--- config.mk ---
export PLATFORM = asap7
export DESIGN_NAME = pipelined_rca
export DESIGN_NICKNAME = d
export VERILOG_FILES = /design/src/rtl/pipelined_rca.sv
export SDC_FILE = /design/constraint.sdc
export NUM_CORES = 1
export LEC_CHECK = 0
export ABC_CLOCK_PERIOD_IN_PS = 988
export BUFFER_PORTS_ARGS = -buffer_cell BUFx4_ASAP7_75t_R
export CAP_MARGIN = 20
export CORE_MARGIN = 1
export CORE_UTILIZATION = 55
export CORNER = TC
export CTS_BUF_LIST = BUFx2_ASAP7_75t_R
export DETAILED_ROUTE_END_ITERATION = 6
export PLACE_DENSITY = 0.77
export SLEW_MARGIN = 20
export SYNTH_ARGS = -nofsm -noshare
export SYNTH_HDL_FRONTEND = slang
export SYNTH_SLANG_ARGS = --single-unit
--- constraint.sdc ---
# times in ps, capacitances in fF
create_clock -name clk -period 988 [get_ports clk]
set_input_delay 148.2 -clock clk [delete_from_list [all_inputs] [get_ports clk]]
set_output_delay 148.2 -clock clk [all_outputs]
set_load 2 [all_outputs]
--- src/rtl/pipelined_rca.sv ---
// Segmented ripple-carry adder/subtractor: SEG bits per stage, NSTG stages, valid/ready
// handshake with a single global advance enable so the whole pipe shifts or holds together.
module pipelined_rca #(
  parameter int WIDTH = 16,
  parameter int SEG   = 4
) (
  input  logic             clk,
  input  logic             rst_n,
  input  logic             in_valid,
  output logic             in_ready,
  input  logic [WIDTH-1:0] A,
  input  logic [WIDTH-1:0] B,
  input  logic             Cin,
  input  logic             SUB,
  output logic             out_valid,
  input  logic             out_ready,
  output logic [WIDTH-1:0] S,
  output logic             Cout,
  output logic             OVF
);

  localparam int NSTG = WIDTH / SEG;

  logic [WIDTH-1:0] b_eff;
  logic             cin_eff;
  logic             adv;

  // Subtraction is A + ~B + 1, so the incoming carry is forced high.
  assign b_eff    = SUB ? ~B : B;
  assign cin_eff  = SUB | Cin;
  assign adv      = ~out_valid | out_ready;
  assign in_ready = adv;

  genvar gi;
  generate
    for (gi = 0; gi < NSTG; gi++) begin : stg
      localparam int LO  = gi * SEG;
      localparam int REM = WIDTH - LO - SEG;

      logic [SEG-1:0]    a_seg;
      logic [SEG-1:0]    b_seg;
      logic              c_in;
      logic              v_in;
      logic [SEG:0]      seg_sum;
      logic [LO+SEG-1:0] sum_d;
      logic              valid_reg;
      logic              carry_reg;
      logic [LO+SEG-1:0] sum_reg;

      if (gi == 0) begin : g_src
        assign a_seg = A[SEG-1:0];
        assign b_seg = b_eff[SEG-1:0];
        assign c_in  = cin_eff;
        assign v_in  = in_valid;
        assign sum_d = seg_sum[SEG-1:0];
      end else begin : g_src
        assign a_seg = stg[gi-1].g_rem.a_rem_reg[SEG-1:0];
        assign b_seg = stg[gi-1].g_rem.b_rem_reg[SEG-1:0];
        assign c_in  = stg[gi-1].carry_reg;
        assign v_in  = stg[gi-1].valid_reg;
        assign sum_d = {seg_sum[SEG-1:0], stg[gi-1].sum_reg};
      end

      assign seg_sum = {1'b0, a_seg} + {1'b0, b_seg} + {{SEG{1'b0}}, c_in};

      // Data registers only load real transactions; bubbles keep the old contents.
      always_ff @(posedge clk or negedge rst_n) begin
        if (!rst_n) begin
          valid_reg <= 1'b0;
          carry_reg <= 1'b0;
          sum_reg   <= '0;
        end else if (adv) begin
          valid_reg <= v_in;
          if (v_in) begin
            carry_reg <= seg_sum[SEG];
            sum_reg   <= sum_d;
          end
        end
      end

      // Not-yet-consumed operand bits, kept right-aligned so the next segment is always at bit 0.
      if (REM > 0) begin : g_rem
        logic [REM-1:0] a_rem_d;
        logic [REM-1:0] b_rem_d;
        logic [REM-1:0] a_rem_reg;
        logic [REM-1:0] b_rem_reg;

        if (gi == 0) begin : g_first
          assign a_rem_d = A[WIDTH-1:SEG];
          assign b_rem_d = b_eff[WIDTH-1:SEG];
        end else begin : g_mid
          assign a_rem_d = stg[gi-1].g_rem.a_rem_reg[REM+SEG-1:SEG];
          assign b_rem_d = stg[gi-1].g_rem.b_rem_reg[REM+SEG-1:SEG];
        end

        always_ff @(posedge clk or negedge rst_n) begin
          if (!rst_n) begin
            a_rem_reg <= '0;
            b_rem_reg <= '0;
          end else if (adv && v_in) begin
            a_rem_reg <= a_rem_d;
            b_rem_reg <= b_rem_d;
          end
        end
      end

      // Signed overflow: carry into the MSB (recovered from the MSB sum bit) vs carry out.
      if (gi == NSTG - 1) begin : g_last
        logic msb_cin;
        logic ovf_reg;

        assign msb_cin = seg_sum[SEG-1] ^ a_seg[SEG-1] ^ b_seg[SEG-1];

        always_ff @(posedge clk or negedge rst_n) begin
          if (!rst_n) begin
            ovf_reg <= 1'b0;
          end else if (adv && v_in) begin
            ovf_reg <= msb_cin ^ seg_sum[SEG];
          end
        end
      end
    end
  endgenerate

  assign out_valid = stg[NSTG-1].valid_reg;
  assign S         = stg[NSTG-1].sum_reg;
  assign Cout      = stg[NSTG-1].carry_reg;
  assign OVF       = stg[NSTG-1].g_last.ovf_reg;

endmodule

### Yosys cells after proc, flatten, opt, wreduce, memory -nomap -nowiden

Cells that the tools add are included.

* register bits: 97
* input bits: 38
* output and inout port bits: 20
* word-level logic and storage cells: 43

* $add $sub $neg: 8
* mux-type cells: 1
* bitwise gates (word level): 7
* reduce and logical (&&, ||, !) cells: 8

Operators with widths (count)
* adder 4 x 4 -> 5 bit: 4
* adder 5 x 1 -> 5 bit: 4
* two-way mux 16 bit: 1
* NOT 16 bit: 1
* AND reduction 2 bit: 4
* logical AND 1 bit: 4
* bitwise XOR 1 bit: 3
* OR 1 bit: 2
* NOT 1 bit: 1

### Logic depth before layout (Yosys ltp)

Gate-level depths: netlist of run 1.

* word-level depth: 5
* depth in mapped cells: 10

### Worst setup path before layout of run 1

Ideal clock, no wire load.

* path type: input-to-reg
* from: input SUB
* to: register stg[0].carry_reg
* setup time: 8.4 ps
* data arrival time: 436.6 ps
* slack: 543.0 ps
* stages: 10
* cell sequence: BUFx6f BUFx2 XNOR2x2 FAx1 FAx1 INVx1 OA21x2 AO221x1 OA211x2 AO21x2

* cells in the longest elaborated chain, start to end: 3
* elaborated cells between the ends (all ways): 4

Ends and longest elaborated chain
* start: declaration: RTL line 14 `input logic SUB,`
* two-way mux 16 bit: RTL line 29 `assign b_eff = SUB ? ~B : B;`
* adder 4 x 4 -> 5 bit: RTL line 64 `assign seg_sum = {1'b0, a_seg} + {1'b0, b_seg} + {{SEG{1'b0}}, c_in};`
* adder 5 x 1 -> 5 bit *: RTL line 64
* end signal: assignment: RTL line 75 `carry_reg <= seg_sum[SEG];`
* end: declaration: RTL line 47 `logic carry_reg;`

Mark *: on every way between the ends. The rest lies on a longest branch, timed or not.
A chain may end at the register's enable or synchronous reset.

### Worst setup path after layout of run 1

* from: input out_ready
* to: output in_ready

* cells in the longest elaborated chain, start to end: 1

Ends and longest elaborated chain
* start: declaration: RTL line 16 `input logic out_ready,`
* OR 1 bit: RTL line 31 `assign adv = ~out_valid | out_ready;`
* end: declaration: RTL line 10 `output logic in_ready,`

Every way passes these cells.

==> impl_metrics.env, run 1 <==
export IMPL_ys_seq_area_frac=0.5417
export IMPL_dp_slack_ps=542.9
export IMPL_dp_cells=625
export IMPL_holdWs_ps=53.84
export IMPL_leakage_nw=50.32
export IMPL_min_path_type="flip-flop to flip-flop"
export IMPL_post_dp_hpwl_um=696.3
export IMPL_rr_startpoint="stg[2].g_rem.a_rem_reg[0]"
export IMPL_crit_type="input port to output port"
export IMPL_final_util=0.6684
export IMPL_n_antenna_cell=0
export IMPL_cts_root_buf="BUFx2"
export IMPL_clock_latency_ps=66
export IMPL_die_area_um2=171.8
export IMPL_fin_worst_skew_ps=6.325
export IMPL_vias=3765
export IMPL_gp_congestion=0.5175
export IMPL_die_h_um=13.11
export IMPL_setup_violations=0
export IMPL_netlist_area_um2=67.88
export IMPL_ys_ff_latch=97
export IMPL_fin_tns_setup_ps=0
export IMPL_drt_iter0_drc=96
export IMPL_path_max_fanout=10
export IMPL_detail_route_wl_per_cell_um=1.441
export IMPL_multi_input_area_um2=27.63
export IMPL_fin_crit_sh=0.4116
export IMPL_design_area_um2=79.91
export IMPL_crit_arrival_ps=258
export IMPL_hold_viol=0
export IMPL_io_buffer_count=57
export IMPL_via_per_inst=5.874
export IMPL_core_area_um2=119.6
export IMPL_ant_nets=0
export IMPL_synth_top_cell_area_share=0.5417
export IMPL_grt_total_usage=0.07315
export IMPL_crit_path_frequent_cell="BUFx4"
export IMPL_hold_buffers=0
export IMPL_power_uw=488.4
export IMPL_required_ps=840
export IMPL_period_minus_slack_ps=406.7
export IMPL_status="completed"
export IMPL_drv_cap=0
export IMPL_post_cts_setup_buffers=0
export IMPL_ir_drop_mv=3.328
export IMPL_r2r_end="S[15]"
export IMPL_syn_area_per_cell_um2=0.1652
export IMPL_htree_levels=3
export IMPL_max_clock_freq_ghz=2.459
export IMPL_grt_pass1_wl_um=1622
export IMPL_synth_cell_type_count=30
export IMPL_n_fill_cell=642
export IMPL_drc=0
export IMPL_clkTransAtPathRegs_ps=40
export IMPL_end_kind="output port"
export IMPL_io_pins=58
export IMPL_area_delta_synth_final_pct=17.72
export IMPL_setup_worst_path_start_class="input port"
export IMPL_powerDensity_mw_per_mm2=6111
export IMPL_die_w_um=13.11
export IMPL_grt_max_degree=98
export IMPL_cts_resized=0
export IMPL_relSlewSlack=0.2232
export IMPL_syn_instance_count=411
export IMPL_cts_sinks=97
export IMPL_r2r_cells=8
export IMPL_final_setup_worst_slack_ps=581.3
export IMPL_wirelength_um=924
export IMPL_regArea_um2=36.77
export IMPL_synth_largest_area_cell="DFFASRHQNx1"
export IMPL_drive_gt1_frac=0.3369
export IMPL_rsz0062_at_grt="false"
export IMPL_rrSetupSlack_ps=676
export IMPL_crit_path_max_incr_delay_ps=36
export IMPL_yosysWarnings=1
export IMPL_grt_pass1_vias=3687
export IMPL_grt_overflow=0
export IMPL_layout_nets=607
export IMPL_synth_area_leaders="DFFASRHQNx1 (54%), OA21x2 (5.7%), AOI21x1 (5.7%)"
export IMPL_hp_start="stg[1].g_rem.b_rem_reg[5]"
export IMPL_cts_buffers=9
export IMPL_tightest_slew_ps=248.6
export IMPL_cts_tree="built"
export IMPL_clock_path_buffers=2
export IMPL_path_buf_inv=3
export IMPL_worstHoldEndpoint="stg[1].g_rem.b_rem_reg[5]"
export IMPL_place_area_um2=78.62
export IMPL_cp_top_family="buffers and inverters"
export IMPL_worstPathCellList="BUFx4 -> NOR2x2 -> INVx3 -> BUFx4"
export IMPL_final_max_slew_viol_count=0
export IMPL_stdcell_count=641
export IMPL_hold_depth=1
export IMPL_rows=40
export IMPL_initial_core_util=0.5678
export IMPL_crit_slowest_cell="BUFx4"
export IMPL_drtPass1Iterations=2
-- final cells by class --
class                           count  area share
Clock buffer                       13     0.01186
Clock inverter                      1   0.0007298
Inverter                           41     0.02281
Multi-Input combinational cell    253      0.3457
Sequential cell                    97      0.4601
Tap cell                           80     0.02919
Tie cell                           97     0.05309
Timing Repair Buffer               59     0.07645
-- layer usage --
layer	track usage	wire length [um]
M2	0.1721	357
M3	0.1409	444
M4	0.02180	91
M5	0.02935	31
M6	0	0
M7	0	0
-- logic make-up after synthesis --
family	Yosys count	share of synthesized area
AOI/OAI and AO/OA	103	0.1615
xor gates and xnor gates	25	0.05906
adders and majority gates	18	0.04661
buffers and inverters	60	0.05069
DFF	97	0.5417
other	1	0.0006443
and+or+nand+nor	107	0.1398
-- layout by cell type (no fill, tap or decap), types with 15 or more instances in the layout --
master	instances
AOI21x1	33
DFFASRHQNx1	97
AO21x1	22
NAND2x1	40
AND2x2	35
XOR2x2	15
NOR2x1	20
INVx1	40
OA21x2	38
TIEHIx1	97
BUFx4	57
-- where the power goes --
group	total, mW	internal (mW)	switching, mW	leakage, nW
logic	0.219	0.116	0.104	31.3
registers	0.222	0.187	0.0350	18.0
clock network	0.0467	0.0134	0.0333	0.938
-- worst max path at each step --
stage	startpoint	slack, ps	cells past startpoint	end
2_1_floorplan	SUB	543	10	stg[0].carry_reg
3_3_place_gp	SUB	549	9	stg[0].carry_reg
3_5_place_dp	SUB	543	9	stg[0].carry_reg
4_1_cts	out_ready	582	4	in_ready
5_1_grt	out_ready	576	4	in_ready
6_report	out_ready	581	4	in_ready
-- synth_stat cells --
cell,count
AO22x1,1
BUFx4f,1
FAx1,11
OAI21x1,3
TIEHIx1,1
AOI211x1,2
OA21x2,38
INVx3,1
OA211x2,2
OR2x2,5
NAND2x1,40
NOR2x2,1
INVx1,40
AO21x1,22
BUFx6f,2
AO221x1,1
OR3x1,1
DFFASRHQNx1,97
AOI21x1,33
NOR2x1,20
AO21x2,1
AND3x1,3
XNOR2x2,10
BUFx3,3
MAJx2,7
XOR2x2,15
AND4x1,1
BUFx2,13
AND2x2,35
NAND2x2,1
(Power assumes the default switching activity.)
==> inputs of run 2 (changes only) <==
Settings changed: ABC_CLOCK_PERIOD_IN_PS 988 to 420.
Clock period 988 ps to 420 ps, I/O delays scaled along.
==> run 2 against run 1 <==
Effect of this change:
- non-clock buffer count did not move
- largest power group unchanged
- utilization about the same
- largest cell class unchanged
- combinational power grew 130%
- highest routed layer unchanged
==> impl_metrics.env, run 2 (synthesized netlist as in run 1, its figures left out) <==
export IMPL_powerDensity_mw_per_mm2=14400
export IMPL_io_pins=58
export IMPL_crit_path_max_incr_delay_ps=63
export IMPL_use_m2=0.1800
export IMPL_layout_nets=607
export IMPL_core_area_um2=119.6
export IMPL_rrSetupSlack_ps=109
export IMPL_fin_tns_setup_ps=0
export IMPL_cts_tree="built"
export IMPL_grt_pass1_wl_um=1677
export IMPL_hold_buffers=0
export IMPL_post_cts_setup_buffers=0
export IMPL_fin_crit_sh=0.7408
export IMPL_relSlewSlack=0.1093
export IMPL_r2r_cells=8
export IMPL_grt_overflow=0
export IMPL_gp_congestion=0.5190
export IMPL_path_max_fanout=2
export IMPL_cts_root_buf="BUFx2"
export IMPL_crit_arrival_ps=361
export IMPL_initial_core_util=0.5678
export IMPL_n_fill_cell=627
export IMPL_cp_depth=8
export IMPL_drt_iter0_drc=90
export IMPL_cts_buffers=9
export IMPL_end_kind="flip-flop"
export IMPL_holdWs_ps=11.61
export IMPL_setup_violations=0
export IMPL_grt_pass1_vias=3670
export IMPL_io_buffer_count=57
export IMPL_die_area_um2=171.8
export IMPL_leakage_nw=50.17
export IMPL_regArea_um2=36.77
export IMPL_grt_total_usage=0.07577
export IMPL_multi_input_area_um2=27.63
export IMPL_setup_worst_path_start_class="flip-flop"
export IMPL_clock_path_buffers=2
export IMPL_r2r_end="S[15]"
export IMPL_tightest_slew_ps=285.0
export IMPL_cp_top_family="adder cells"
export IMPL_period_minus_slack_ps=311.2
export IMPL_ir_drop_mv=7.042
export IMPL_status="completed"
export IMPL_wirelength_um=952
export IMPL_crit_path_start="stg[2].g_rem.a_rem_reg[0]"
export IMPL_grt_max_degree=98
export IMPL_rr_startpoint="stg[2].g_rem.a_rem_reg[0]"
export IMPL_via_per_inst=5.908
export IMPL_dp_cells=627
export IMPL_rows=40
export IMPL_clkTransAtPathRegs_ps=42
export IMPL_cts_resized=0
export IMPL_detail_route_wl_per_cell_um=1.481
export IMPL_final_max_slew_viol_count=0
export IMPL_drtPass1Iterations=3
export IMPL_m3_usage=0.1438
export IMPL_n_antenna_cell=0
export IMPL_die_w_um=13.11
export IMPL_path_buf_inv=2
export IMPL_vias=3799
export IMPL_stdcell_count=643
export IMPL_die_h_um=13.11
export IMPL_crit_slowest_cell="DFFASRHQNx1"
export IMPL_clock_latency_ps=68
export IMPL_drv_cap=0
export IMPL_ant_nets=0
export IMPL_grt_use_m4=0.02393
export IMPL_drc=0
export IMPL_cts_sinks=97
export IMPL_min_path_type="input port to async pin"
export IMPL_worstPathCellList="INVx1 -> FAx1 -> MAJx2 -> MAJx2 -> INVx1 -> FAx1 -> NAND2x1 -> OA21x2"
export IMPL_max_clock_freq_ghz=3.214
export IMPL_grt_busiest_layer="M2"
export IMPL_crit_type="flip-flop to flip-flop"
export IMPL_fin_worst_skew_ps=7.547
export IMPL_htree_levels=3
export IMPL_required_ps=470
export IMPL_hold_viol=0
export IMPL_post_dp_hpwl_um=714.7
export IMPL_final_cell_mix="DFFASRHQNx1 (97), TIEHIx1 (97), BUFx4 (57)"
export IMPL_rsz0062_at_grt="false"
export IMPL_drive_gt1_frac=0.3393
export IMPL_cp_endpoint="S[15]"
export IMPL_area_delta_synth_final_pct=17.70
[run 2: cell types whose count changed in the layout (fill, tap and decap cells not counted), sizes merged]
cell | before | now
BUF | 72 | 68
INV | 42 | 48
[run 2: worst reg2reg max path, stage delays in order, from the launching register on]
cell and delay, ps:
DFFASRHQNx1 63, INVx1 21, FAx1 37, MAJx2 39
MAJx2 29, INVx1 15, FAx1 47, NAND2x1 19
OA21x2 24
[run 2: layout make-up]
cell class                 instances  area share
inverter                          41     0.02281
timing repair buffer              59     0.07500
multi-input combinational        253      0.3458
clock inverter                     7    0.005657
tap                               80     0.02920
sequential                        97      0.4602
tie                               97     0.05310
clock buffer                       9    0.008212
[run 2: worst min-delay path by stage]
stage	cells past startpoint	from	end	slack (ps)
after floorplan	0	rst_n	Cout	42
after global placement	1	stg[1].g_rem.b_rem_reg[6]	stg[1].g_rem.b_rem_reg[6]	57
after detailed placement	1	stg[1].g_rem.b_rem_reg[6]	stg[1].g_rem.b_rem_reg[6]	58
after CTS	2	A[7]	stg[0].g_rem.a_rem_reg[3]	11
after global routing	2	A[7]	stg[0].g_rem.a_rem_reg[3]	5
final	1	rst_n	stg[0].g_rem.a_rem_reg[5]	12
[run 2: stage by stage]
stage	instance area, um2	setup slack [ps]	util	total power, mW
2_1_floorplan	72.08	60.23	-	0.9634
3_3_place_gp	78.79	66.22	0.6590	1.041
3_5_place_dp	78.79	58.77	0.6590	1.052
4_1_cts	79.90	106.3	0.6683	1.158
5_1_grt	79.90	92.17	0.6683	1.201
6_report	79.90	108.9	0.6683	1.150
[run 2: power breakdown]
| group | switching (mW) | internal [mW] |
|---|---|---|
| Clock | 0.0869 | 0.0271 |
| Combinational | 0.245 | 0.268 |
| Sequential | 0.0829 | 0.440 |
| Total | 0.415 | 0.735 |
[run 2: per-layer routing]
| layer | routed length, um | vias up |
|---|---|---|
| M5 | 36 | 0 |
| M3 | 461 | 182 |
| M6 | 0 | 0 |
| M1 | - | 1473 |
| M7 | 0 | - |
| M4 | 97 | 31 |
| M2 | 356 | 2113 |
==> inputs of run 3 (changes only) <==
Settings changed: ABC_CLOCK_PERIOD_IN_PS 420 to 301.
Clock period 420 ps to 301 ps, I/O delays scaled along.
==> run 3 against run 2 <==
Effect of this change:
- maximum frequency rose by 5.8%
- global-route usage barely moved
- total power rose by 43%
- clock skew rose by 0.38 ps
- non-clock buffer count rose by 28
- via count rose by 2.5%
==> impl_metrics.env, run 3 (synthesized netlist as in run 1, its figures left out) <==
export IMPL_status="completed"
export IMPL_via_per_inst=5.803
export IMPL_final_setup_worst_slack_ps=6.809
export IMPL_drc=0
export IMPL_stdcell_count=671
export IMPL_clkTransAtPathRegs_ps=45
export IMPL_cts_buffers=9
export IMPL_rsz0062_at_grt="true"
export IMPL_wirelength_um=980
export IMPL_final_max_slew_viol_count=0
export IMPL_p_switching_uw=584.6
export IMPL_grt_total_usage=0.07605
export IMPL_initial_core_util=0.5678
export IMPL_die_area_um2=171.8
export IMPL_leakage_nw=54.39
export IMPL_die_w_um=13.11
export IMPL_tightest_slew_ps=122.6
export IMPL_crit_arrival_ps=344
export IMPL_end_kind="flip-flop"
export IMPL_ant_nets=0
export IMPL_drtPass1Iterations=4
export IMPL_io_pins=58
export IMPL_grt_pass1_vias=3748
export IMPL_design_area_um2=83.06
export IMPL_p_clk_frac=0.097
export IMPL_place_area_um2=79.61
export IMPL_drt_iter0_drc=86
export IMPL_hold_depth=3
export IMPL_multi_input_area_um2=27.63
export IMPL_setup_worst_path_start_class="flip-flop"
export IMPL_cts_sinks=97
export IMPL_clock_path_buffers=2
export IMPL_drv_cap=0
export IMPL_cts_root_buf="BUFx2"
export IMPL_combPwrFrac=0.457
export IMPL_n_antenna_cell=0
export IMPL_dp_slack_ps=-8.015
export IMPL_layout_nets=635
export IMPL_gp_congestion=0.5098
export IMPL_hold_viol=0
export IMPL_ir_drop_mv=10.60
export IMPL_area_delta_synth_final_pct=22.36
export IMPL_grt_overflow=0
export IMPL_min_path_type="input port to flip-flop"
export IMPL_n_fill_cell=605
export IMPL_post_dp_hpwl_um=719.8
export IMPL_fin_worst_skew_ps=7.931
export IMPL_relSlewSlack=0.6167
export IMPL_period_minus_slack_ps=294.2
export IMPL_path_max_fanout=2
export IMPL_r2r_cells=8
export IMPL_setup_violations=0
export IMPL_io_buffer_count=57
export IMPL_intPower_mw=1.056
export IMPL_grt_max_degree=98
export IMPL_crit_type="flip-flop to flip-flop"
export IMPL_regArea_um2=36.77
export IMPL_swShare=0.3563
export IMPL_clock_latency_ps=68
export IMPL_powerDensity_mw_per_mm2=19750
export IMPL_final_cell_mix="DFFASRHQNx1 (97), TIEHIx1 (97), BUFx4 (57)"
export IMPL_core_area_um2=119.6
export IMPL_htree_levels=3
export IMPL_detail_route_wl_per_cell_um=1.461
export IMPL_drive_gt1_frac=0.3807
export IMPL_die_h_um=13.11
export IMPL_cts_tree="built"
export IMPL_fin_crit_sh=0.9774
export IMPL_required_ps=351
export IMPL_grt_pass1_wl_um=1694
export IMPL_rows=40
export IMPL_dp_cells=635
export IMPL_max_clock_freq_ghz=3.399
export IMPL_p_seq_frac=0.445
export IMPL_vias=3894
==> run 3: final timing paths <==
check	start	end	slack [ps]
hold reg to reg	stg[1].g_rem.b_rem_reg[5]	stg[1].g_rem.b_rem_reg[5]	54
max in group asynchronous	rst_n	S[13]	231
setup / recovery	stg[2].g_rem.a_rem_reg[0]	S[15]	7
min in group asynchronous	rst_n	stg[0].g_rem.a_rem_reg[5]	24
hold / removal	A[4]	stg[0].g_rem.a_rem_reg[0]	8
setup reg to reg	stg[2].g_rem.a_rem_reg[0]	S[15]	7
==> run 3: area by class of cell <==
cell class / instances / area share
Clock inverter: 5 / 0.003686
Timing Repair Buffer: 87 / 0.1092
Inverter: 41 / 0.02299
Sequential cell: 97 / 0.4427
Multi-Input combinational cell: 253 / 0.3326
Clock buffer: 11 / 0.009654
Tap cell: 80 / 0.02808
Tie cell: 97 / 0.05108
==> run 3: metrics by stage <==
stage	util	hold WS (ps)	setup TNS, ps	power (mW)
2_1_floorplan	-	23.99	-15.95	1.346
4_1_cts	0.6823	6.510	0	1.634
3_5_place_dp	0.6659	57.65	-8.015	1.481
3_3_place_gp	0.6659	57.20	-2.572	1.465
6_report	0.6948	7.952	0	1.641
5_1_grt	0.6948	1.386	-4.855	1.710
==> run 3: worst max-delay path, cell delays in order, from the launching register on <==
cell,delay (ps)
DFFASRHQNx1,68
INVx2,16
FAx1,28
MAJx2,35
MAJx2,30
INVx2,11
FAx1,44
NAND2x1,20
OA21x2,23
==> run 3: power by group through the flow <==
stage                     Clock, mW  Sequential [mW]  Combinational [mW]
after floorplan                   0            0.731               0.615
after global placement            0            0.744               0.721
after detailed placement          0            0.748               0.733
after CTS                     0.162            0.733               0.739
after global routing          0.174            0.743               0.792
final                         0.160            0.731               0.750
==> run 3: routing by layer <==
layer / share of wire / vias up / routed length, um / track usage
M2: 0.38 / 2154 / 369 / 0.1763
M3: 0.49 / 183 / 485 / 0.1485
M7: 0 / - / 0 / 0
M6: 0 / 0 / 0 / 0
M1: - / 1529 / - / -
M4: 0.10 / 28 / 98 / 0.02938
M5: 0.028 / 0 / 27 / 0.02324
==> run 3: what timing repair did <==
action / 4_1_cts / 5_1_grt
hold buffers: 10 / 3
setup buffers: 1 / 4
gates resized for setup: 3 / 3
endpoints found under the setup margin: 1 / 3
cloned: 0 / 0
hold endpoints to repair: 10 / 40
pin swaps: 2 / 6
